--- config.mk ---
export PLATFORM = asap7
export DESIGN_NAME = shot_unit_flat
export DESIGN_NICKNAME = d
export VERILOG_FILES = /design/src/rtl/shot_if.sv /design/src/rtl/shot_unit.sv /design/src/flat_wrapper.sv
export SDC_FILE = /design/constraint.sdc
export NUM_CORES = 1
export LEC_CHECK = 0
export BUFFER_PORTS_ARGS = -buffer_cell BUFx2_ASAP7_75t_R
export CORE_AREA = 0.8 0.8 25.4 25.6
export CORNER = WC
export DETAILED_ROUTE_END_ITERATION = 8
export DIE_AREA = 0 0 26.2 26.4
export GPL_ROUTABILITY_DRIVEN = 0
export PLACE_DENSITY = 0.77
export SYNTH_ARGS = -nofsm -noshare
export SYNTH_HDL_FRONTEND = slang
export SYNTH_SLANG_ARGS = --single-unit
--- constraint.sdc ---
# times in ps, capacitances in fF
create_clock -name clk -period 1265 [get_ports clk]
set_input_delay 189.75 -clock clk [delete_from_list [all_inputs] [get_ports clk]]
set_output_delay 189.75 -clock clk [all_outputs]
set_load 1 [all_outputs]
--- src/rtl/shot_if.sv ---
// Signal bundle between shot_unit and the rest of the game: ship/heading inputs,
// scan position, collision feedback and the mixer-facing draw/colour outputs.
interface shot_if #(
  parameter int WIDTH     = 640,
  parameter int HEIGHT    = 480,
  parameter int NUM_SHOTS = 4
);
  localparam int XW = $clog2(WIDTH);
  localparam int YW = $clog2(HEIGHT);
  localparam int CW = $clog2(NUM_SHOTS + 1);

  logic                game_over;
  logic                fire;
  logic                frame_tick;
  logic                collision;
  logic [XW-1:0]       ship_x;
  logic [YW-1:0]       ship_y;
  logic signed [17:0]  sin_val;
  logic signed [17:0]  cos_val;
  logic [XW-1:0]       pxl_x;
  logic [YW-1:0]       pxl_y;
  logic [3:0]          Red;
  logic [3:0]          Green;
  logic [3:0]          Blue;
  logic                Draw;
  logic [CW-1:0]       active_cnt;

  modport master (
    output game_over, fire, frame_tick, collision,
    output ship_x, ship_y, sin_val, cos_val, pxl_x, pxl_y,
    input  Red, Green, Blue, Draw, active_cnt
  );

  modport slave (
    input  game_over, fire, frame_tick, collision,
    input  ship_x, ship_y, sin_val, cos_val, pxl_x, pxl_y,
    output Red, Green, Blue, Draw, active_cnt
  );
endinterface

--- src/rtl/shot_unit.sv ---
// Ship projectile manager: spawns bullets along the ship heading, moves them once
// per frame with screen wrap, expires/kills them, and renders 2x2 squares.
module shot_unit #(
  parameter int WIDTH     = 640,
  parameter int HEIGHT    = 480,
  parameter int NUM_SHOTS = 4,
  parameter int SPEED     = 6,
  parameter int LIFETIME  = 48,
  parameter int COOLDOWN  = 6
) (
  input  logic  clk,
  input  logic  resetN,
  shot_if.slave bus
);
  localparam int XW  = $clog2(WIDTH);
  localparam int YW  = $clog2(HEIGHT);
  localparam int CW  = $clog2(NUM_SHOTS + 1);
  localparam int IW  = (NUM_SHOTS > 1) ? $clog2(NUM_SHOTS) : 1;
  localparam int PXW = XW + 8;
  localparam int PYW = YW + 8;
  localparam int VW  = 14;
  localparam logic signed [PXW+1:0] X_SPAN   = (PXW+2)'(WIDTH * 256);
  localparam logic signed [PYW+1:0] Y_SPAN   = (PYW+2)'(HEIGHT * 256);
  localparam logic signed [23:0]    SPEED_S  = 24'(SPEED);
  localparam logic [IW-1:0]         LAST_IDX = IW'(NUM_SHOTS - 1);

  typedef enum logic {IDLE, UPDATE} state_t;

  state_t                state;
  logic [IW-1:0]         upd_idx;
  logic [NUM_SHOTS-1:0]  live;
  logic [NUM_SHOTS-1:0]  hit;
  logic [PXW-1:0]        pos_x [NUM_SHOTS];
  logic [PYW-1:0]        pos_y [NUM_SHOTS];
  logic signed [VW-1:0]  vel_x [NUM_SHOTS];
  logic signed [VW-1:0]  vel_y [NUM_SHOTS];
  logic [7:0]            life  [NUM_SHOTS];
  logic                  fire_d;
  logic                  pend;
  logic [7:0]            cooldown;
  logic                  draw_q;
  logic [CW-1:0]         cnt_q;

  logic                  fire_req;
  logic                  do_spawn;
  logic                  kill;
  logic                  free_found;
  logic [IW-1:0]         free_idx;
  logic [NUM_SHOTS-1:0]  hit_next;
  logic [CW-1:0]         live_count;
  logic signed [23:0]    prod_x;
  logic signed [23:0]    prod_y;
  logic signed [23:0]    prod_y_neg;
  logic signed [VW-1:0]  spawn_vx;
  logic signed [VW-1:0]  spawn_vy;
  logic signed [PXW+1:0] nx_raw;
  logic signed [PXW+1:0] nx_fix;
  logic signed [PYW+1:0] ny_raw;
  logic signed [PYW+1:0] ny_fix;

  // Unsigned differences make anything left of / above the bullet a miss, so no wrap here
  function automatic logic covers(input logic [XW-1:0] bx, input logic [YW-1:0] by,
                                  input logic [XW-1:0] px, input logic [YW-1:0] py);
    logic [XW:0] dx;
    logic [YW:0] dy;
    dx = {1'b0, px} - {1'b0, bx};
    dy = {1'b0, py} - {1'b0, by};
    return (dx <= (XW+1)'(1)) && (dy <= (YW+1)'(1));
  endfunction

  assign fire_req = bus.fire && !fire_d && !bus.game_over && (cooldown == 8'd0);
  assign do_spawn = pend && (state == IDLE) && free_found && !bus.game_over;
  assign kill     = bus.collision && draw_q;

  assign prod_x     = 24'(bus.sin_val) * SPEED_S;
  assign prod_y     = 24'(bus.cos_val) * SPEED_S;
  assign prod_y_neg = -prod_y;
  assign spawn_vx   = VW'(prod_x >>> 8);
  assign spawn_vy   = VW'(prod_y_neg >>> 8);

  assign nx_raw = $signed({2'b00, pos_x[upd_idx]}) + (PXW+2)'(vel_x[upd_idx]);
  assign ny_raw = $signed({2'b00, pos_y[upd_idx]}) + (PYW+2)'(vel_y[upd_idx]);

  always_comb begin
    nx_fix = nx_raw;
    if (nx_raw[PXW+1])
      nx_fix = nx_raw + X_SPAN;
    else if (nx_raw >= X_SPAN)
      nx_fix = nx_raw - X_SPAN;
    ny_fix = ny_raw;
    if (ny_raw[PYW+1])
      ny_fix = ny_raw + Y_SPAN;
    else if (ny_raw >= Y_SPAN)
      ny_fix = ny_raw - Y_SPAN;
  end

  // Descending scan so the lowest free index is the one left standing
  always_comb begin
    free_found = 1'b0;
    free_idx   = '0;
    for (int i = NUM_SHOTS - 1; i >= 0; i--) begin
      if (!live[i]) begin
        free_found = 1'b1;
        free_idx   = IW'(i);
      end
    end
  end

  always_comb begin
    hit_next   = '0;
    live_count = '0;
    for (int i = 0; i < NUM_SHOTS; i++) begin
      hit_next[i] = live[i] && !bus.game_over &&
                    covers(pos_x[i][PXW-1:8], pos_y[i][PYW-1:8], bus.pxl_x, bus.pxl_y);
      live_count  = live_count + CW'(live[i]);
    end
  end

  always_ff @(posedge clk or negedge resetN) begin
    if (!resetN) begin
      state    <= IDLE;
      upd_idx  <= '0;
      live     <= '0;
      hit      <= '0;
      fire_d   <= 1'b0;
      pend     <= 1'b0;
      cooldown <= 8'd0;
      draw_q   <= 1'b0;
      cnt_q    <= '0;
      for (int i = 0; i < NUM_SHOTS; i++) begin
        pos_x[i] <= '0;
        pos_y[i] <= '0;
        vel_x[i] <= '0;
        vel_y[i] <= '0;
        life[i]  <= 8'd0;
      end
    end else begin
      fire_d <= bus.fire;
      hit    <= hit_next;
      draw_q <= |hit_next;
      cnt_q  <= live_count;

      if (do_spawn)
        cooldown <= 8'(COOLDOWN);
      else if (bus.frame_tick && cooldown != 8'd0)
        cooldown <= cooldown - 8'd1;

      if (bus.game_over)
        pend <= 1'b0;
      else if (fire_req)
        pend <= 1'b1;
      else if (state == IDLE)
        pend <= 1'b0;

      case (state)
        IDLE: begin
          if (bus.frame_tick) begin
            state   <= UPDATE;
            upd_idx <= '0;
          end
        end
        UPDATE: begin
          if (upd_idx == LAST_IDX)
            state <= IDLE;
          else
            upd_idx <= upd_idx + IW'(1);
        end
        default: state <= IDLE;
      endcase

      // Kill outranks the frame update; spawn only ever lands on a slot that was free
      for (int i = 0; i < NUM_SHOTS; i++) begin
        if (bus.game_over) begin
          live[i] <= 1'b0;
        end else if (kill && hit[i]) begin
          live[i] <= 1'b0;
        end else if (do_spawn && free_idx == IW'(i)) begin
          live[i]  <= 1'b1;
          pos_x[i] <= {bus.ship_x, 8'h00};
          pos_y[i] <= {bus.ship_y, 8'h00};
          vel_x[i] <= spawn_vx;
          vel_y[i] <= spawn_vy;
          life[i]  <= 8'(LIFETIME);
        end else if (state == UPDATE && upd_idx == IW'(i) && live[i]) begin
          life[i] <= life[i] - 8'd1;
          if (life[i] == 8'd1) begin
            live[i] <= 1'b0;
          end else begin
            pos_x[i] <= PXW'(nx_fix);
            pos_y[i] <= PYW'(ny_fix);
          end
        end
      end
    end
  end

  assign bus.Draw       = draw_q;
  assign bus.Red        = {4{draw_q}};
  assign bus.Green      = {4{draw_q}};
  assign bus.Blue       = {4{draw_q}};
  assign bus.active_cnt = cnt_q;
endmodule

--- src/flat_wrapper.sv ---
// flat-port wrapper written by rule: the top's interface ports become plain ports
module shot_unit_flat 
#(
  parameter int WIDTH     = 640,
  parameter int HEIGHT    = 480,
  parameter int NUM_SHOTS = 4,
  parameter int SPEED     = 6,
  parameter int LIFETIME  = 48,
  parameter int COOLDOWN  = 6
)
  (clk, resetN, bus_game_over, bus_fire, bus_frame_tick, bus_collision, bus_ship_x, bus_ship_y, bus_sin_val, bus_cos_val, bus_pxl_x, bus_pxl_y, bus_Red, bus_Green, bus_Blue, bus_Draw, bus_active_cnt);
  shot_if #(.WIDTH(WIDTH), .HEIGHT(HEIGHT), .NUM_SHOTS(NUM_SHOTS)) bus_i ();
  input  logic clk;
  input  logic resetN;
  input wire logic [$bits(bus_i.game_over)-1:0] bus_game_over;
  input wire logic [$bits(bus_i.fire)-1:0] bus_fire;
  input wire logic [$bits(bus_i.frame_tick)-1:0] bus_frame_tick;
  input wire logic [$bits(bus_i.collision)-1:0] bus_collision;
  input wire logic [$bits(bus_i.ship_x)-1:0] bus_ship_x;
  input wire logic [$bits(bus_i.ship_y)-1:0] bus_ship_y;
  input wire logic [$bits(bus_i.sin_val)-1:0] bus_sin_val;
  input wire logic [$bits(bus_i.cos_val)-1:0] bus_cos_val;
  input wire logic [$bits(bus_i.pxl_x)-1:0] bus_pxl_x;
  input wire logic [$bits(bus_i.pxl_y)-1:0] bus_pxl_y;
  output wire logic [$bits(bus_i.Red)-1:0] bus_Red;
  output wire logic [$bits(bus_i.Green)-1:0] bus_Green;
  output wire logic [$bits(bus_i.Blue)-1:0] bus_Blue;
  output wire logic [$bits(bus_i.Draw)-1:0] bus_Draw;
  output wire logic [$bits(bus_i.active_cnt)-1:0] bus_active_cnt;
  assign bus_i.game_over = bus_game_over;
  assign bus_i.fire = bus_fire;
  assign bus_i.frame_tick = bus_frame_tick;
  assign bus_i.collision = bus_collision;
  assign bus_i.ship_x = bus_ship_x;
  assign bus_i.ship_y = bus_ship_y;
  assign bus_i.sin_val = bus_sin_val;
  assign bus_i.cos_val = bus_cos_val;
  assign bus_i.pxl_x = bus_pxl_x;
  assign bus_i.pxl_y = bus_pxl_y;
  assign bus_Red = bus_i.Red;
  assign bus_Green = bus_i.Green;
  assign bus_Blue = bus_i.Blue;
  assign bus_Draw = bus_i.Draw;
  assign bus_active_cnt = bus_i.active_cnt;
  shot_unit #(.WIDTH(WIDTH), .HEIGHT(HEIGHT), .NUM_SHOTS(NUM_SHOTS), .SPEED(SPEED), .LIFETIME(LIFETIME), .COOLDOWN(COOLDOWN)) u_core (.clk(clk), .resetN(resetN), .bus(bus_i));
endmodule
==> summary.txt, run 1 <==
CTS
  – CTS tree: done
  – Post-CTS setup buffers: 0
  – Clock buffer depth: 3
  – Worst-Skew Late Latency: 129 ps
  – Clock slew seen by the registers of the worst setup and hold paths: 26 ps
  – Clk root buf: BUFx8
  – Inserted Clock Buffers: 19
  – Clk sinks: 301
  – H-tree levels: 1
  – Hold Buf Count CTS: 0
  – Post-cts sizing count: 0

Power
  – Total design power: 1.14 mW
  – Internal power: 624 uW
  – VDD IR-drop max: 0.00202 V
  – Clk network pwr share: 0.150
  – Power Density: 3090 nW/um2
  – Sequential cell fraction of total power: 0.186
  – Switching share of power: 0.448
  – Leakage Power: 3780 nW
  – Switching pwr: 510 uW
  – Combinational power share: 0.664

Floorplan
  – Die X: 26.2 um
  – Core area: 604 um2
  – Die Span Y: 26.4 um
  – Die Footprint: 692 um2
  – Initial Util: 0.574
  – # IOs: 96
  – Row count: 91

Cells and area
  – Layout Cells excl Fill: 3004
  – Most frequent cells in the layout: 301 x DFFASRHQNx1, 301 x TIEHIx1, 227 x NAND2x1, 217 x INVx1, 172 x OA211x2
  – ANT cells: 0
  – Layout cell share with drive strength beyond 1: 0.349
  – Fillers: 3106
  – Area growth from synthesis to final layout: 6.36%
  – Post-layout util: 0.610
  – Final #Nets: 2912

Place
  – DP HPWL: 5760 um
  – Port Buffer Count: 95
  – Placed instance count: 2971

Synthesis
  – Sequential cell area fraction in the yosys report: 0.329
  – Cells after Synth: 2538
  – Synth area leader: DFFASRHQNx1
  – Yosys warning count: 1
  – Syn Area/Cell: 0.137 um2
  – Top post-synthesis cells by area: DFFASRHQNx1 33%, XNOR2x2 6.2%, OA211x2 5.8%, NAND2x1 5.7%, OA21x2 4.5%
  – Post-Syn Area: 347 um2
  – Async SR Flop Fraction: 1.00
  – Synth Register Bits: 301
  – Top_reg_cell synth: DFFASRHQNx1
  – Synth top area share: 0.329
  – Netlist cell types: 43

Setup path
  – RR Endpoint: u_core.pos_y[66]
  – CP required: 1377 ps
  – Kind of critical path: flop to flop
  – Slowest-stage cell, CP: BUFx6f
  – Register-to-register setup slack: 206 ps
  – R2r worst-path depth: 13
  – Worst-path cell chain: BUFx6f > BUFx6f > NAND2x1 > OA211x2 > NOR2x1 > XNOR2x2 > OR4x1 > AOI211x1 > AOI211x1 > AO211x2 > OR4x1 > AND2x2 > OA211x2
  – RR Startpoint: u_core.upd_idx[1]
  – CP max stage delay: 118 ps
  – Setup crit start kind: flop
  – CP endpoint kind: flop
  – CP arrival: 1170 ps
  – CP max FO: 93

Global route
  – Largest net degree at the start of global routing: 94
  – M3 Track Usage GR: 0.286
  – Global routing usage on M2: 0.320
  – Gr ovfl total: 0
  – Vias in the first global route: 22800
  – Grt peak-use layer: M2
  – First-pass GRT wire length: 12200 um
  – GR M4 Demand/Resource: 0.0284
  – Tot GR Track Use: 0.136

Routing
  – Vias per cell: 8.45
  – DR pass1 iterations: 4
  – Vias: 25400
  – DR DRC count: 0
  – Drt wl/cell: 2.64 um
  – Routed Antenna Nets: 0
  – Starting DRT DRC Count: 764
  – Final WL: 7940 um

Timing
  – Max_slew headroom: 0.118
  – Setup_tns: 0 ps
  – RSZ-0062 raised after global routing: false
  – Final period util: 0.837
  – Maximum clock rate: 944 MHz
  – Tmin final: 1059 ps
  – Worst Tran Pin Value: 282 ps
  – Setup violators final: 0
  – Slew Viols, Final: 0
  – Worst hold margin: 65.9 ps
  – Hold Vio Cnt, Final: 0
  – Fin Clk Skew: 13.0 ps

Flow run
  – Max Cap Viol: 0

Min path
  – Min-delay src: bus_fire
  – Hold path depth: 1
  – Hold Path Class: primary input to flop
  – Hold path endpoint: u_core.fire_d

Outcome
  – Status: completed
## how the worst max path moves through the flow
stage | start | endpoint | slack [ps] | depth (start not counted)
final | u_core.upd_idx[1] | u_core.pos_y[66] | 206 | 13
after global placement | u_core.upd_idx[1] | u_core.pos_y[66] | 268 | 13
after detailed placement | u_core.upd_idx[1] | u_core.pos_y[66] | 250 | 13
after CTS | u_core.upd_idx[1] | u_core.pos_y[66] | 237 | 13
after global routing | u_core.upd_idx[1] | u_core.pos_y[66] | 173 | 13
after floorplan | u_core.upd_idx[1] | u_core.pos_x[53] | 240 | 21
## through the flow
stage | cell area [um2] | setup slack (ps)
after CTS | 369 | 237
after floorplan | 360 | 240
after detailed placement | 361 | 250
final | 369 | 206
after global routing | 369 | 173
after global placement | 361 | 268
## cells in the mapped netlist (4+ instances only)
library cell,instances
AND5x1,11
OR4x1,28
NOR3x1,7
AOI211x1,48
NOR2x1,104
AO21x1,169
BUFx6f,4
XOR2x2,31
OR3x1,52
OR2x2,68
DFFASRHQNx1,301
OA22x2,12
BUFx3,18
AND4x1,32
OR5x1,7
INVx1,218
AO32x1,15
AO211x2,41
OA31x2,4
AOI21x1,75
AOI22x1,14
OAI22x1,52
OA21x2,154
AND3x1,78
OAI21x1,41
MAJx2,51
AND2x2,149
OA211x2,172
BUFx4f,4
FAx1,22
BUFx2,150
XNOR2x2,133
NAND2x1,227
AO22x1,7
AO221x1,25
## logic make-up (layout without fill, tap and decap cells)
kind of cell,count (synthesis),after routing,share of synthesized area
adder cells (fa/ha/maj),73,73,0.0323
AO/OA/AOI/OAI,837,837,0.295
buffers and inverters,397,381,0.0683
flip-flops,301,301,0.329
other,1,301,0.000126
AND/OR/NAND/NOR,765,765,0.199
XOR/XNOR,164,164,0.0759
## sequential cells by signal (all words and copies together), names as in the netlist
signal and count:
u_core.pend 1, u_core.vel_x 52, u_core.cooldown 8, u_core.state 1, u_core.live 4, u_core.life 32, u_core.vel_y 52, u_core.upd_idx 2
u_core.pos_x 72, u_core.bus.Draw 1, u_core.bus.active_cnt 3, u_core.fire_d 1, u_core.pos_y 68, u_core.hit 4
## critical path, delay by kind of cell, from the launching register on
| kind | cells | cell delay [ps] |
|---|---|---|
| compound gates | 5 | 288 |
| buf+inv | 2 | 212 |
| xor+xnor | 1 | 92 |
| flops | 1 | 109 |
| simple gates | 5 | 274 |
## final cells by class
| class | count | area (um2) | area share |
|---|---|---|---|
| multi-input cells | 1839 | 209 | 0.566 |
| flip-flops and latches | 301 | 114 | 0.310 |
| tie cells | 301 | 13.2 | 0.0357 |
| repair buffers | 129 | 10.0 | 0.0271 |
| inverters | 219 | 9.65 | 0.0262 |
| clock buffers | 28 | 6.95 | 0.0189 |
| well taps | 182 | 5.31 | 0.0144 |
| clock inverters | 5 | 0.656 | 0.00178 |
## power groups by stage
| stage | combinational (mW) | clock, mW | sequential, mW |
|---|---|---|---|
| after detailed placement | 0.744 | 0 | 0.215 |
| final | 0.755 | 0.170 | 0.211 |
| after global placement | 0.733 | 0 | 0.214 |
| after floorplan | 0.677 | 0 | 0.211 |
| after global routing | 0.783 | 0.177 | 0.212 |
| after CTS | 0.746 | 0.170 | 0.211 |
## metal layers
layer,up-vias,routed length [um]
M7,-,9
M6,8,9
M5,7,192
M4,143,1060
M3,1977,4040
M2,14200,2640
M1,9073,-
(Power assumes the default switching activity.)
==> inputs of run 2 (changes only) <==
ABC_AREA = 1   (was default)
CORE_AREA = 0.8 0.8 25.3 25.5   (was 0.8 0.8 25.4 25.6)
DIE_AREA = 0 0 26.1 26.3   (was 0 0 26.2 26.4)
PLACE_DENSITY = 0.79   (was 0.77)
clock period = 870 ps   (was 1265 ps; I/O delays follow)
==> run 2 against run 1 <==
Effect of this change: largest power group unchanged; final area shrank 0.36%; clock-buffer cell count shrank 5; global-route usage shrank 0.12 points; sequential power grew 8%; worst setup slack lost 190 ps; wire length shrank 3.4%; sequential share of layout area grew 0.11 points; register-to-register slack lost 190 ps; critical endpoint is now u_core.pos_x[33]; power grew 23%; core utilization is essentially flat.
==> summary.txt, run 2 <==
Outcome
  – Status: completed (unchanged)

Routing
  – Final WL: 7670 um (was 7940 um)
  – Vias: 24400 (was 25400)
  – Routed Antenna Nets: 0 (unchanged)
  – Starting DRT DRC Count: 559 (was 764)
  – M3 wire len: 4000 um (was 4040 um)
  – DR pass1 iterations: 4 (unchanged)
  – Vias per cell: 7.67 (was 8.45)
  – Wire length on M2: 2440 um (was 2640 um)
  – Drt wl/cell: 2.41 um (was 2.64 um)
  – DR DRC count: 0 (unchanged)
  – Detail Route M4 WL: 1080 um (was 1060 um)

CTS
  – Worst-Skew Late Latency: 129 ps (about the same)
  – Clock slew seen by the registers of the worst setup and hold paths: 22 ps (was 26 ps)
  – H-tree levels: 1 (unchanged)
  – Clock buffer depth: 3 (unchanged)
  – Inserted Clock Buffers: 19 (unchanged)
  – CTS tree: done (unchanged)
  – Clk root buf: BUFx8 (unchanged)
  – Clk sinks: 301 (unchanged)

Cells and area
  – Max FFs per register: 72 (unchanged)
  – Commonest non-fill, non-tap cell in the layout: INVx1
  – Layout cell share with drive strength beyond 1: 0.223 (was 0.349)
  – Most frequent cells in the layout: 389 x INVx1, 301 x DFFASRHQNx1, 301 x TIEHIx1, 264 x NOR2x1, 252 x NAND2x1 (was 301 x DFFASRHQNx1, 301 x TIEHIx1, 227 x NAND2x1, 217 x INVx1, 172 x OA211x2)
  – Fillers: 3135 (was 3106)
  – Top reg by flops: u_core.pos_x (unchanged)
  – ANT cells: 0 (unchanged)
  – Sequential cell area: 114 um2 (unchanged)
  – Multi-input gate area: 196 um2 (was 209 um2)
  – Final #Nets: 3091 (was 2912)
  – Area growth from synthesis to final layout: 8.49% (was 6.36%)
  – Largest registers: u_core.pos_x: 72 flops, u_core.pos_y: 68 flops (unchanged)

Synthesis
  – Top post-synthesis cells by area: DFFASRHQNx1 34%, NOR2x1 6.8%, NAND2x1 6.5%, XOR2x2 6.0%, AO21x1 5.6% (was DFFASRHQNx1 33%, XNOR2x2 6.2%, OA211x2 5.8%, NAND2x1 5.7%, OA21x2 4.5%)
  – Async SR Flop Fraction: 1.00 (unchanged)
  – Syn Area/Cell: 0.129 um2 (was 0.137 um2)
  – Top_reg_cell synth: DFFASRHQNx1 (unchanged)
  – Synth top cells by count: 394 x INVx1, 301 x DFFASRHQNx1, 264 x NOR2x1 (was 301 x DFFASRHQNx1, 227 x NAND2x1, 218 x INVx1)
  – Most common cell in the netlist: INVx1 (was DFFASRHQNx1)
  – Yosys warning count: 1 (unchanged)
  – Netlist cell types: 45 (was 43)
  – Sequential cell area fraction in the yosys report: 0.337 (was 0.329)
  – Synth area leader: DFFASRHQNx1 (unchanged)
  – Synth Register Bits: 301 (unchanged)
  – Cells after Synth: 2628 (was 2538)
  – Synth top area share: 0.337 (was 0.329)
  – Post-Syn Area: 338 um2 (was 347 um2)

Timing
  – Setup_tns: 0 ps (unchanged)
  – Setup violators final: 0 (unchanged)
  – RSZ-0062 raised after global routing: true (was false)
  – Tmin final: 849 ps (was 1059 ps)
  – Worst Tran Pin Value: 273 ps (was 282 ps)
  – Final setup margin: 20.6 ps (was 206 ps)
  – Fin Clk Skew: 13.2 ps (was 13.0 ps)
  – Maximum clock rate: 1180 MHz (was 944 MHz)
  – Max_slew headroom: 0.148 (was 0.118)
  – Final period util: 0.976 (was 0.837)
  – Slew Viols, Final: 0 (unchanged)
  – Hold Vio Cnt, Final: 0 (unchanged)

Global route
  – Tot GR Track Use: 0.135 (was 0.136)
  – Vias in the first global route: 22700 (was 22800)
  – Largest net degree at the start of global routing: 75 (was 94)
  – First-pass GRT wire length: 11900 um (was 12200 um)
  – Gr ovfl total: 0 (unchanged)

Flow run
  – Max Cap Viol: 0 (unchanged)

Min path
  – Hold Path Class: primary input to async pin (was primary input to flop)

Setup path
  – CP arrival: 941 ps (was 1170 ps)
  – CP endpoint kind: flop (unchanged)
  – CP required: 961 ps (was 1377 ps)
  – CP max FO: 21 (was 93)
  – Register-to-register setup slack: 21 ps (was 206 ps)
  – Kind of critical path: flop to flop (unchanged)
  – Setup crit start kind: flop (unchanged)

Power
  – VDD IR-drop max: 0.00230 V (was 0.00202 V)
  – Leakage Power: 3750 nW (was 3780 nW)
  – Power Density: 3810 nW/um2 (was 3090 nW/um2)

Floorplan
  – # IOs: 96 (unchanged)
  – Row count: 91 (unchanged)
  – Initial Util: 0.563 (was 0.574)
  – Die X: 26.1 um (was 26.2 um)
  – Die Span Y: 26.3 um (was 26.4 um)
  – Die Footprint: 686 um2 (was 692 um2)
  – Core area: 601 um2 (was 604 um2)

Place
  – DP HPWL: 5720 um (was 5760 um)
  – Port Buffer Count: 95 (unchanged)
  – Place WS: -6.72 ps (was 250 ps)
==> run 2: cell count changes after synthesis, sizes merged, moves of 48 or more <==
cell   change
NOR2     +162
AO22      +85
BUF       -53
INV      +177
OAI21     +94
XNOR2     -88
AOI21     +76
OR2       -57
XOR2      +98
OA21      -53
OA211    -156
AO21      +48
==> run 2: metal layers <==
metal  GRT usage  share of wire
M2         0.308           0.32
M3         0.296           0.52
M4        0.0306           0.14
M5        0.0178          0.019
M6             0        0.00026
M7             0              0
==> run 2: final timing paths <==
kind,start,endpoint,depth (start not counted)
setup / recovery,u_core.upd_idx[0],u_core.pos_x[33],17
hold / removal,resetN,u_core.life[27],1
setup reg to reg,u_core.upd_idx[0],u_core.pos_x[33],17
hold reg to reg,u_core.pos_x[44],u_core.pos_x[44],1
max in group asynchronous,resetN,u_core.pos_y[23],2
min in group clk,bus_frame_tick,u_core.cooldown[7],2
==> run 2: critical path, stage by stage, from the launching register on <==
cell and delay, ps:
DFFASRHQNx1 124, BUFx2 50, AND2x4 36, BUFx4f 56, AOI22x1 44, OAI21x1 27
BUFx6f 46, XOR2x2 68, AND2x2 42, AND3x1 47, AND2x4 34, NOR2x2 13
OAI21x1 19, XOR2x1 39, NOR2x1 27, XOR2x2 71, NOR2x1 26, OAI21x1 25
==> run 2: cell families after synthesis <==
group                      synth area share
AOI/OAI and AO/OA                     0.270
xor gates and xnor gates             0.0826
adders and majority gates            0.0175
buffers and inverters                0.0838
DFF                                   0.337
other                              0.000129
and+or+nand+nor                       0.209
==> run 2: cell type report <==
cell class | instances | share of cell area
clock buffer | 23 | 0.0169
clock inverter | 9 | 0.00484
inverter | 396 | 0.0476
multi-input combinational | 1805 | 0.534
sequential | 301 | 0.311
tap | 182 | 0.0145
tie | 301 | 0.0359
timing repair buffer | 165 | 0.0356
==> run 2: through the flow <==
step	instance area [um2]	utilization	instances	hold slack [ps]	power, mW
floorplan	352	-	2928	79.6	1.04
global placement	358	0.596	3142	82.8	1.12
detailed placement	358	0.596	3142	84.7	1.14
CTS	366	0.610	3176	19.5	1.38
global route	367	0.611	3182	20.8	1.45
finish	367	0.611	3182	11.7	1.40
==> run 2: repair_timing <==
action                                  CTS  global route
endpoints found under the setup margin   17            28
pin swaps                                 0             5
resized for setup                         2            17
hold buffers                              1             0
endpoints found under the hold margin     1             0
setup buffers                             1             7
==> run 2: report_power, final <==
group | leakage [nW] | total [mW] | internal (mW) | switching (mW)
clock network | 149 | 0.243 | 0.123 | 0.120
registers | 671 | 0.227 | 0.220 | 0.00706
logic | 2930 | 0.928 | 0.374 | 0.551
total | 3750 | 1.40 | 0.716 | 0.679
==> inputs of run 3 (changes only) <==
PLACE_DENSITY = 0.78   (was 0.79)
==> run 3 against run 2 <==
Effect of this change: core utilization fell by 0.11 points; non-clock buffer count fell by 5; hold slack got worse by 3.1 ps; clock-buffer cell count up 3; clock power rose by 2%; global-route usage is 0.21 points lower; register-to-register slack got worse by 4 ps; combinational power is 1% lower; die area unchanged; largest cell class unchanged.
==> summary.txt, run 3 (synthesis results as in run 2) <==
Cells and area
  – Layout Cells excl Fill: 3177 (was 3182)
  – Area growth from synthesis to final layout: 8.30% (was 8.49%)
  – Commonest non-fill, non-tap cell in the layout: INVx1 (unchanged)
  – Layout cell share with drive strength beyond 1: 0.221 (was 0.223)
  – Max FFs per register: 72 (unchanged)
  – Final #Nets: 3086 (was 3091)
  – Fillers: 3136 (was 3135)
  – ANT cells: 0 (unchanged)
  – Top reg by flops: u_core.pos_x (unchanged)
  – Most frequent cells in the layout: 389 x INVx1, 301 x DFFASRHQNx1, 301 x TIEHIx1, 264 x NOR2x1, 252 x NAND2x1 (unchanged)
  – Largest registers: u_core.pos_x: 72 flops, u_core.pos_y: 68 flops (unchanged)

Power
  – Sequential cell fraction of total power: 0.162 (was 0.163)
  – Power Density: 3800 nW/um2 (was 3810 nW/um2)
  – Clk network pwr share: 0.178 (was 0.174)
  – Leakage Power: 3750 nW (about the same)
  – Switching share of power: 0.479 (was 0.485)
  – VDD IR-drop max: 0.00235 V (was 0.00230 V)
  – Combinational power share: 0.659 (was 0.664)
  – Switching pwr: 667 uW (was 679 uW)
  – Internal power: 723 uW (was 716 uW)

Outcome
  – Status: completed (unchanged)

Global route
  – Gr ovfl total: 0 (unchanged)
  – First-pass GRT wire length: 11800 um (was 11900 um)
  – Largest net degree at the start of global routing: 96 (was 75)
  – Tot GR Track Use: 0.132 (was 0.135)
  – Vias in the first global route: 22200 (was 22700)

Routing
  – Vias: 24400 (about the same)
  – Detail Route M4 WL: 986 um (was 1080 um)
  – Starting DRT DRC Count: 472 (was 559)
  – Routed Antenna Nets: 0 (unchanged)
  – M3 wire len: 3910 um (was 4000 um)
  – Drt wl/cell: 2.38 um (was 2.41 um)
  – Wire length on M2: 2500 um (was 2440 um)
  – DR DRC count: 0 (unchanged)
  – DR pass1 iterations: 4 (unchanged)
  – Final WL: 7580 um (was 7670 um)
  – Vias per cell: 7.67 (about the same)

Floorplan
  – # IOs: 96 (unchanged)
  – Core area: 601 um2 (unchanged)
  – Die X: 26.1 um (unchanged)
  – Die Span Y: 26.3 um (unchanged)
  – Row count: 91 (unchanged)
  – Die Footprint: 686 um2 (unchanged)
  – Initial Util: 0.563 (unchanged)

CTS
  – Worst-Skew Late Latency: 128 ps (was 129 ps)
  – Clk sinks: 301 (unchanged)
  – Hold Buf Count CTS: 0 (was 1)
  – Inserted Clock Buffers: 19 (unchanged)
  – Clock buffer depth: 3 (unchanged)
  – Clock slew seen by the registers of the worst setup and hold paths: 22 ps (about the same)
  – Clk root buf: BUFx8 (unchanged)
  – H-tree levels: 1 (unchanged)
  – CTS tree: done (unchanged)

Setup path
  – CP arrival: 943 ps (was 941 ps)
  – CP max stage delay: 94 ps (was 124 ps)
  – CP required: 959 ps (was 961 ps)
  – Setup crit start kind: flop (unchanged)
  – Register-to-register setup slack: 16 ps (was 21 ps)
  – CP endpoint kind: flop (unchanged)
  – Slowest-stage cell, CP: DFFASRHQNx1 (unchanged)
  – CP max FO: 13 (was 21)
  – Worst-path cell chain: BUFx6f > BUFx2 > AND2x2 > AO21x1 > OAI21x1 > BUFx3 > XNOR2x2 > NOR2x1 > NAND2x1 > OAI21x1 > AOI21x1 > XOR2x2 > AOI21x1 > NOR2x1 > XOR2x2 > NOR2x1 > OAI21x1 (was BUFx2 > AND2x4 > BUFx4f > AOI22x1 > OAI21x1 > BUFx6f > XOR2x2 > AND2x2 > AND3x1 > AND2x4 > NOR2x2 > OAI21x1 > XOR2x1 > NOR2x1 > XOR2x2 > NOR2x1 > OAI21x1)
  – R2r worst-path depth: 17 (unchanged)
  – Kind of critical path: flop to flop (unchanged)

Timing
  – Setup violators final: 0 (unchanged)
  – Hold Vio Cnt, Final: 0 (unchanged)
  – Final setup margin: 16.1 ps (was 20.6 ps)
  – Tmin final: 854 ps (was 849 ps)
  – Slew Viols, Final: 0 (unchanged)
  – Final period util: 0.981 (was 0.976)
  – Worst hold margin: 8.56 ps (was 11.7 ps)
  – Worst Tran Pin Value: 280 ps (was 273 ps)
  – Max_slew headroom: 0.126 (was 0.148)
  – Fin Clk Skew: 13.7 ps (was 13.2 ps)
  – Maximum clock rate: 1170 MHz (was 1180 MHz)

Min path
  – Hold path depth: 1
  – Hold Path Class: primary input to flop (was primary input to async pin)

Place
  – Place WS: -3.64 ps (was -6.72 ps)
  – Port Buffer Count: 95 (unchanged)
  – DP HPWL: 5680 um (was 5720 um)
  – Placed instance count: 3140 (was 3142)

Flow run
  – Max Cap Viol: 0 (unchanged)
==> run 3: changes by cell type in the layout (fill, tap and decap cells not counted), sizes merged <==
cell / delta
CKINVDC: -3
BUF: -2
==> run 3: metrics by stage <==
| step | TNS, ps | area (um2) | power [mW] | util |
|---|---|---|---|---|
| finish | 0 | 367 | 1.39 | 0.610 |
| global placement | 0 | 358 | 1.12 | 0.596 |
| detailed placement | -11.3 | 358 | 1.14 | 0.596 |
| global route | -6.41 | 367 | 1.44 | 0.610 |
| floorplan | -316 | 352 | 1.04 | - |
| CTS | 0 | 366 | 1.38 | 0.609 |
==> run 3: worst paths after layout <==
| kind | endpoint | start |
|---|---|---|
| worst max-delay path | u_core.pos_x[51] | u_core.upd_idx[0] |
| worst min-delay path | u_core.fire_d | bus_fire |
| worst max register to register | u_core.pos_x[51] | u_core.upd_idx[0] |
| worst min register to register | u_core.pos_y[10] | u_core.pos_y[10] |
| max in group asynchronous | u_core.pos_y[67] | resetN |
| min in group asynchronous | u_core.life[2] | resetN |
==> run 3: critical path: cells and delay by family, from the launching register on <==
kind | cells | cell delay (ps)
flops | 1 | 94
xor+xnor | 3 | 176
simple gates | 5 | 150
buf+inv | 3 | 173
compound gates | 6 | 218
==> run 3: final cells by class <==
cell class | count | area [um2] | area share
multi-input cells | 1805 | 196 | 0.535
clock inverters | 6 | 0.802 | 0.00219
inverters | 396 | 17.5 | 0.0477
flip-flops and latches | 301 | 114 | 0.311
repair buffers | 160 | 12.7 | 0.0348
tie cells | 301 | 13.2 | 0.0359
well taps | 182 | 5.31 | 0.0145
clock buffers | 26 | 6.87 | 0.0187
==> run 3: routing by layer <==
layer / track usage / part of all wire / up-vias
M5: 0.0222 / 0.025 / 2
M4: 0.0250 / 0.13 / 152
M3: 0.282 / 0.52 / 1795
M6: 0 / 0.00013 / 0
M7: 0 / 0 / -
M2: 0.315 / 0.33 / 13500
M1: - / - / 8926
==> run 3: repair_timing <==
action / in CTS / in global routing
setup buffers: 0 / 5
endpoints found under the setup margin: 14 / 22
resized for setup: 2 / 9
pin swaps: 0 / 6
==> run 3: power by group through the flow <==
stage	combinational, mW	clock (mW)	sequential [mW]
4_1_cts	0.907	0.249	0.226
2_1_floorplan	0.811	0	0.231
5_1_grt	0.957	0.259	0.227
3_5_place_dp	0.905	0	0.231
6_report	0.919	0.249	0.226
3_3_place_gp	0.891	0	0.231
